`src/rtl/serial_alu_sequencer_pkg.sv`:
```
// Shared types and helpers for the bit-serial add/subtract sequencer.
// Holds the FSM encoding, the opcode values and the half-adder primitive.
package serial_alu_sequencer_pkg;

  typedef enum logic [1:0] {
    ST_IDLE = 2'd0,
    ST_RUN  = 2'd1,
    ST_DONE = 2'd2
  } state_e;

  localparam logic OP_ADD = 1'b0;
  localparam logic OP_SUB = 1'b1;

  typedef struct packed {
    logic s;
    logic c;
  } ha_t;

  function automatic ha_t half_add(input logic a, input logic b);
    ha_t r;
    r.s = a ^ b;
    r.c = a & b;
    return r;
  endfunction

  // A counter must exist even for WIDTH=1, so the width never drops below one bit.
  function automatic int cnt_width(input int w);
    return (w > 1) ? $clog2(w) : 1;
  endfunction

endpackage

```
`src/rtl/serial_alu_sequencer_fa.sv`:
```
// Single-bit full adder built from two half-adder stages; the one shared
// arithmetic cell that the sequencer time-multiplexes across all bit positions.
module serial_alu_sequencer_fa
  import serial_alu_sequencer_pkg::*;
(
  input  logic a,
  input  logic b,
  input  logic ci,
  output logic s,
  output logic co
);

  ha_t h1;
  ha_t h2;

  always_comb begin
    h1 = half_add(a, b);
    h2 = half_add(h1.s, ci);
  end

  assign s  = h2.s;
  assign co = h1.c | h2.c;

endmodule

```
`src/rtl/serial_alu_sequencer.sv`:
```
// Bit-serial add/subtract engine: accepts an operand pair, ripples it LSB first
// through one full adder, and returns S/Cout/V/Z through a valid/ready handshake.
module serial_alu_sequencer
  import serial_alu_sequencer_pkg::*;
#(
  parameter  int WIDTH = 4,
  localparam int CNT_W = cnt_width(WIDTH)
) (
  input  logic             clk,
  input  logic             rst_n,
  input  logic             in_valid,
  output logic             in_ready,
  input  logic             op,
  input  logic [WIDTH-1:0] A,
  input  logic [WIDTH-1:0] B,
  input  logic             Cin,
  output logic             out_valid,
  input  logic             out_ready,
  output logic [WIDTH-1:0] S,
  output logic             Cout,
  output logic             V,
  output logic             Z
);

  state_e             state_q, state_d;
  logic [WIDTH-1:0]   a_sr_q, a_sr_d;
  logic [WIDTH-1:0]   b_sr_q, b_sr_d;
  logic [WIDTH-1:0]   s_sr_q, s_sr_d;
  logic               carry_q, carry_d;
  logic [CNT_W-1:0]   cnt_q, cnt_d;
  logic [WIDTH-1:0]   s_res_q, s_res_d;
  logic               cout_q, cout_d;
  logic               v_q, v_d;
  logic               z_q, z_d;

  logic fa_s;
  logic fa_co;
  logic last_bit;

  serial_alu_sequencer_fa u_fa (
    .a  (a_sr_q[0]),
    .b  (b_sr_q[0]),
    .ci (carry_q),
    .s  (fa_s),
    .co (fa_co)
  );

  assign last_bit = (cnt_q == CNT_W'(WIDTH - 1));

  // NOTE: sequential state uses non-blocking assignments so every flop samples
  // the pre-edge value of every other flop, regardless of statement order.
  // The shift registers are reset too; they are only a few bits wide.
  always_ff @(posedge clk or negedge rst_n) begin
    if (!rst_n) begin
      state_q <= ST_IDLE;
      a_sr_q  <= '0;
      b_sr_q  <= '0;
      s_sr_q  <= '0;
      carry_q <= 1'b0;
      cnt_q   <= '0;
      s_res_q <= '0;
      cout_q  <= 1'b0;
      v_q     <= 1'b0;
      z_q     <= 1'b0;
    end else begin
      state_q <= state_d;
      a_sr_q  <= a_sr_d;
      b_sr_q  <= b_sr_d;
      s_sr_q  <= s_sr_d;
      carry_q <= carry_d;
      cnt_q   <= cnt_d;
      s_res_q <= s_res_d;
      cout_q  <= cout_d;
      v_q     <= v_d;
      z_q     <= z_d;
    end
  end

  always_comb begin
    state_d = state_q;
    case (state_q)
      ST_IDLE: if (in_valid)  state_d = ST_RUN;
      ST_RUN:  if (last_bit)  state_d = ST_DONE;
      ST_DONE: if (out_ready) state_d = ST_IDLE;
      default:                state_d = ST_IDLE;
    endcase
  end

  // NOTE: every signal gets a hold default before the case so no path leaves
  // it unassigned, which would otherwise infer a latch.
  always_comb begin
    a_sr_d  = a_sr_q;
    b_sr_d  = b_sr_q;
    s_sr_d  = s_sr_q;
    carry_d = carry_q;
    cnt_d   = cnt_q;
    s_res_d = s_res_q;
    cout_d  = cout_q;
    v_d     = v_q;
    z_d     = z_q;
    case (state_q)
      ST_IDLE: begin
        if (in_valid) begin
          a_sr_d  = A;
          b_sr_d  = (op == OP_SUB) ? ~B : B;
          carry_d = Cin;
          cnt_d   = '0;
        end
      end
      ST_RUN: begin
        s_sr_d          = s_sr_q >> 1;
        s_sr_d[WIDTH-1] = fa_s;
        a_sr_d          = a_sr_q >> 1;
        b_sr_d          = b_sr_q >> 1;
        carry_d         = fa_co;
        cnt_d           = cnt_q + CNT_W'(1);
        if (last_bit) begin
          // carry_q is the carry into the MSB on this cycle.
          v_d     = carry_q ^ fa_co;
          cout_d  = fa_co;
          s_res_d = s_sr_d;
          z_d     = (s_sr_d == '0);
        end
      end
      default: ;
    endcase
  end

  always_comb begin
    in_ready  = (state_q == ST_IDLE);
    out_valid = (state_q == ST_DONE);
  end

  assign S    = s_res_q;
  assign Cout = cout_q;
  assign V    = v_q;
  assign Z    = z_q;

endmodule

```
`config.mk`:
```
export PLATFORM = asap7
export DESIGN_NAME = serial_alu_sequencer
export DESIGN_NICKNAME = d
export VERILOG_FILES = /design/src/rtl/serial_alu_sequencer_pkg.sv /design/src/rtl/serial_alu_sequencer_fa.sv /design/src/rtl/serial_alu_sequencer.sv
export SDC_FILE = /design/constraint.sdc
export NUM_CORES = 1
export LEC_CHECK = 0
export BUFFER_PORTS_ARGS = -buffer_cell BUFx4_ASAP7_75t_R
export CAP_MARGIN = 0
export CORE_ASPECT_RATIO = 0.7
export CORE_MARGIN = 0.75
export CORE_UTILIZATION = 44
export CORNER = WC
export DETAILED_ROUTE_END_ITERATION = 12
export PLACE_DENSITY_LB_ADDON = 0.12
export SYNTH_ARGS = -nofsm -noshare
export SYNTH_HDL_FRONTEND = slang
export SYNTH_SLANG_ARGS = --single-unit
export TNS_END_PERCENT = 30
```
`constraint.sdc`:
```
# times in ps, capacitances in fF
create_clock -name clk -period 480 [get_ports clk]
set_input_delay 24 -clock clk [delete_from_list [all_inputs] [get_ports clk]]
set_output_delay 24 -clock clk [all_outputs]
set_load 5 [all_outputs]
```
==> flow_summary.ini, run 1 <==
[sta]
skew_ps = 7.03
setup_viol = 0
tightest_slew_ps = 157
tns_ps = 0
min_period_ps = 397
finalHoldViolCount = 0
finalCritPeriodShare = 0.826
max_slew_margin = 0.510
rsz0062_at_grt = no
max_freq_mhz = 2520
maxSlewViolCount = 0

[die]
ioPinCount = 23
initial_core_util = 0.455
die_area_um2 = 61.7
core_um2 = 38.8
rows = 19
die_x_um = 9.07
die_y_um = 6.80

[grt]
grt_max_degree = 24
grt_usage = 0.0683
grt_pass1_vias = 1198
grt_pass1_wl_um = 519
grt-ovfl-total = 0

[final_layout]
final.fill_count = 222
design_area_um2 = 21.9
final_common_cell = INVx1
antennaDiodeCount = 0
multiInputGateArea_um2 = 6.93
layout-drive-gt1-share = 0.361
final_cell_mix = INVx1 (28), DFFASRHQNx1 (23), TIEHIx1 (23), BUFx4 (22), OA21x2 (13)
final_nets = 185
area_delta_synth_final_pct = 23.9
seq_area_um2 = 8.72

[setup_path]
worstPathArrival_ps = 443
rrSetupSlack_ps = 83
r2r-end = Z
worstPathMaxFanout = 14
crit_path_end_kind = flop
cp_num_buf_inv = 1
cpLargestDelayFamily = simple AND/OR/NAND/NOR gates
required_ps = 526
reg2regPathDepth = 4
start_kind = flop
crit_path_top_delay_cell = DFFASRHQNx1
path_class = flop to flop
cpPeakStageDelay_ps = 142
reg2reg_from = state_q[1]
crit_chain = INVx3, OR4x2, NAND2x1, OA21x2

[cts]
cts_tree = built
cts_buffer_depth = 2
clk_latency_ps = 70
cts_sinks = 23
htree_levels = 1
ctsRootBufferMaster = BUFx2
cts_made_buffers = 3
path_clk_slew_ps = 56
cts_setup_buffers = 0
cts_resized = 0
hold_buffers = 3

[yosys]
syn_inst = 124
synth_comb_area_leader = compound AO/OA/AOI/OAI gates
synthAdderAreaFrac = 0.0116
synth_xor_xnor_area_share = 0.0454
yosys_warnings = 1
netlist_area_um2 = 17.7
synth-compound-area-share = 0.204
synth-seq-cells = 23
yosys.area_share.simple = 0.131
syn_avg_cell_area_um2 = 0.142
yosysUniqueCellTypes = 23
yosysSeqAreaShare = 0.494

[detailed_routing]
drt_drc_violations_left = 0
ant_nets = 0
via_per_inst = 5.83
vias = 1207
m4_length_um = 27
wl_m2_um = 122
drt_iter0_drc = 48
drtPass1Iterations = 3
wl_um = 301
wl_m3_um = 144
wl_per_cell_um = 1.45

[power]
p_int_uw = 158
p_clk_frac = 0.074
vdd_ir_drop_max_mv = 3.04
p_leak_uw = 0.190
p_comb_frac = 0.559
powerDensity_nw_per_um2 = 11800
switching_share = 0.389
p_seq_frac = 0.366
netSwitchingPower_uw = 101

[placed_design]
io_buffers = 22
dp_hpwl_um = 224
place_congestion = 0.527
place_area_um2 = 21.4

[hold_path]
holdPathStages = 4
whs_endpoint = state_q[1]
min_path_type = primary input to flop
hp-start = out_ready

[run]
maxCapViolCount = 0

[status]
status = finished, final reports clean
==> final cells by class <==
| type | count | share of cell area |
|---|---|---|
| sequential | 23 | 0.398 |
| inverter | 29 | 0.0593 |
| tie | 23 | 0.0460 |
| tap | 38 | 0.0506 |
| clock buffer | 4 | 0.0133 |
| timing repair buffer | 26 | 0.116 |
| multi-input combinational | 64 | 0.316 |
==> registers in the layout, summed over array words and instances (netlist names) <==
signal and count:
V 1, carry_q 1, Z 1, S 4, a_sr_q 4, state_q 2, cnt_q 2, Cout 1
b_sr_q 4, s_sr_q 3
==> power groups by stage <==
stage | clock [uW] | combinational [uW] | sequential, uW
after floorplan | 0 | 128 | 90.7
after global routing | 21.3 | 153 | 96.8
final | 19.3 | 145 | 94.9
after detailed placement | 0 | 145 | 96.2
after global placement | 0 | 143 | 96.2
after CTS | 19.8 | 145 | 94.9
==> kinds of logic (layout without fill, tap and decap cells) <==
group           Yosys count  after routing
buf+inv                  36             59
compound gates           32             32
other cells               1             23
xor+xnor                  5              5
fa+ha+maj                 1              1
flops                    23             23
simple gates             26             26
==> worst max path at each step <==
stage                     slack, ps       start   end  depth (start not counted)
after floorplan                 143  state_q[1]  S[2]                          6
after global placement          100  state_q[1]  S[2]                          4
after detailed placement         95  state_q[1]  S[3]                          4
after CTS                        87  state_q[1]  S[3]                          4
after global routing             74  state_q[1]     Z                          4
final                            83  state_q[1]     Z                          4
==> Yosys cell counts (all sizes together) <==
| master | count | area (um2) |
|---|---|---|
| AND4 | 1 | 0.102 |
| AND3 | 4 | 0.350 |
| OR4 | 1 | 0.117 |
| NOR2 | 1 | 0.0875 |
| OA211 | 4 | 0.467 |
| AO21 | 5 | 0.437 |
| INV | 29 | 1.30 |
| TIEHI | 1 | 0.0437 |
| AOI21 | 4 | 0.467 |
| AO22 | 2 | 0.262 |
| DFFASRHQN | 23 | 8.72 |
| NAND2 | 7 | 0.612 |
| AO222 | 3 | 0.525 |
| OR3 | 8 | 0.700 |
| XOR2 | 5 | 0.802 |
| FA | 1 | 0.204 |
| AO32 | 1 | 0.117 |
| BUF | 7 | 0.671 |
| OA21 | 13 | 1.33 |
| AND2 | 4 | 0.350 |
==> per-stage QoR <==
step / setup slack [ps] / hold WS, ps / total power, uW / util / cells
6_report: 83.5 / 7.44 / 259 / 0.564 / 207
5_1_grt: 73.6 / 4.42 / 271 / 0.564 / 207
4_1_cts: 86.8 / 5.78 / 260 / 0.564 / 207
3_5_place_dp: 95.0 / 46.3 / 241 / 0.551 / 200
3_3_place_gp: 100 / 46.6 / 239 / 0.551 / 200
2_1_floorplan: 143 / -4.25 / 219 / - / 146
==> worst min-delay path: cells and delay by family <==
| kind | cells | cell delay [ps] |
|---|---|---|
| buf+inv | 3 | 58 |
| compound gates | 1 | 28 |
==> metal layers <==
layer	track usage	share of wire	up-vias
M1	-	-	464
M5	0.0114	0.023	0
M6	0	0	0
M7	0	0	-
M3	0.138	0.48	65
M2	0.157	0.41	664
M4	0.0268	0.090	14
No activity file was read; power rests on OpenSTA's default activity.
==> run 2: changes to the inputs <==
==> constraint.sdc (replaced) <==
# times in ps, capacitances in fF
create_clock -name clk -period 395 [get_ports clk]
set_input_delay 19.75 -clock clk [delete_from_list [all_inputs] [get_ports clk]]
set_output_delay 19.75 -clock clk [all_outputs]
set_load 5 [all_outputs]
==> flow_summary.ini, run 2 (synthesis gave the netlist of run 1 again) <==
[status]
status = finished, final reports clean

[die]
die_area_um2 = 61.7
die_y_um = 6.80
ioPinCount = 23
initial_core_util = 0.455
rows = 19
core_um2 = 38.8
die_x_um = 9.07

[detailed_routing]
ant_nets = 0
drt_iter0_drc = 17
vias = 1236
m4_length_um = 25
drt_drc_violations_left = 0
via_per_inst = 5.91
wl_um = 294
wl_m3_um = 143
wl_m2_um = 116
wl_per_cell_um = 1.41
drtPass1Iterations = 2

[sta]
finalHoldViolCount = 0
rsz0062_at_grt = no
min_period_ps = 369
skew_ps = 8.70
max_slew_margin = 0.515
finalCritPeriodShare = 0.934
max_freq_mhz = 2710
tightest_slew_ps = 155
tns_ps = 0
setup_viol = 0
maxSlewViolCount = 0

[cts]
cts_tree = built
ctsRootBufferMaster = BUFx2
cts_buffer_depth = 2
hold_buffers = 3
htree_levels = 1
clk_latency_ps = 72
cts_resized = 0
cts_made_buffers = 3
path_clk_slew_ps = 56
cts_sinks = 23
cts_setup_buffers = 0

[setup_path]
worstPathMaxFanout = 7
path_class = flop to primary output
start_kind = flop
crit_chain = BUFx2, AND2x2, BUFx4
setup.worst_path.start = state_q[0]
rrSetupSlack_ps = 28
r2r-end = s_sr_q[3]
worstPathArrival_ps = 349
reg2regPathDepth = 5
reg2reg_from = carry_q
crit_path_top_delay_cell = DFFASRHQNx1
required_ps = 375
cpPeakStageDelay_ps = 133
crit_path_end_kind = primary output

[final_layout]
final_cell_mix = INVx1 (28), DFFASRHQNx1 (23), TIEHIx1 (23), BUFx4 (22), OA21x2 (13)
final_nets = 187
fin_util = 0.568
final_common_cell = INVx1
area_delta_synth_final_pct = 24.8
layout-drive-gt1-share = 0.368
antennaDiodeCount = 0

[placed_design]
place_congestion = 0.521
dp_hpwl_um = 218
io_buffers = 22

[power]
powerDensity_nw_per_um2 = 14400
vdd_ir_drop_max_mv = 3.59
p_leak_uw = 0.192

[hold_path]
whs_endpoint = state_q[1]
hp-start = out_ready
min_path_type = primary input to flop
holdPathStages = 4

[grt]
grt-ovfl-total = 0
grt_pass1_wl_um = 519
grt_pass1_vias = 1232
grt_max_degree = 24
grt_usage = 0.0684

[run]
maxCapViolCount = 0
## run 2: changes by cell type in the layout (fill, tap and decap cells not counted)
cell,before,now
BUFx2,8,10
## run 2: worst max-delay path: cells and delay by family (launching register included)
kind          cells  cell delay [ps]
buf+inv           2              107
flops             1              133
simple gates      1               38
## run 2: worst max-delay path by stage
stage	end	slack, ps	depth (start not counted)
floorplan	S[2]	58	6
global route	out_valid	10	3
detailed placement	s_sr_q[3]	42	5
finish	out_valid	26	3
CTS	out_valid	21	3
global placement	s_sr_q[3]	42	5
## run 2: layout make-up
class | count | area [um2]
repair buffers | 28 | 2.68
tie cells | 23 | 1.01
fillers | 215 | 16.8
multi-input cells | 64 | 6.93
well taps | 38 | 1.11
clock buffers | 4 | 0.292
inverters | 29 | 1.30
flip-flops and latches | 23 | 8.72
## run 2: power breakdown
| part | total [uW] | internal, uW | switching (uW) |
|---|---|---|---|
| sequential | 112 | 92.4 | 19.1 |
| clock | 23.9 | 8.05 | 15.9 |
| combinational | 182 | 93.0 | 88.4 |
## run 2: per-layer routing
metal / GRT usage / share of wire
M2: 0.154 / 0.39
M3: 0.138 / 0.49
M4: 0.0275 / 0.085
M5: 0.0152 / 0.027
M6: 0 / 0
M7: 0 / 0
## run 2: stage by stage
step | worst slack (ps) | cell area [um2] | std cells | total power [uW] | hold WS (ps)
3_3_place_gp | 41.9 | 21.5 | 202 | 293 | 42.0
2_1_floorplan | 58.3 | 18.6 | 146 | 266 | -8.50
4_1_cts | 21.3 | 22.0 | 209 | 318 | 1.49
6_report | 26.0 | 22.0 | 209 | 317 | 4.03
5_1_grt | 9.62 | 22.0 | 209 | 332 | 0.0623
3_5_place_dp | 42.4 | 21.5 | 202 | 294 | 41.9
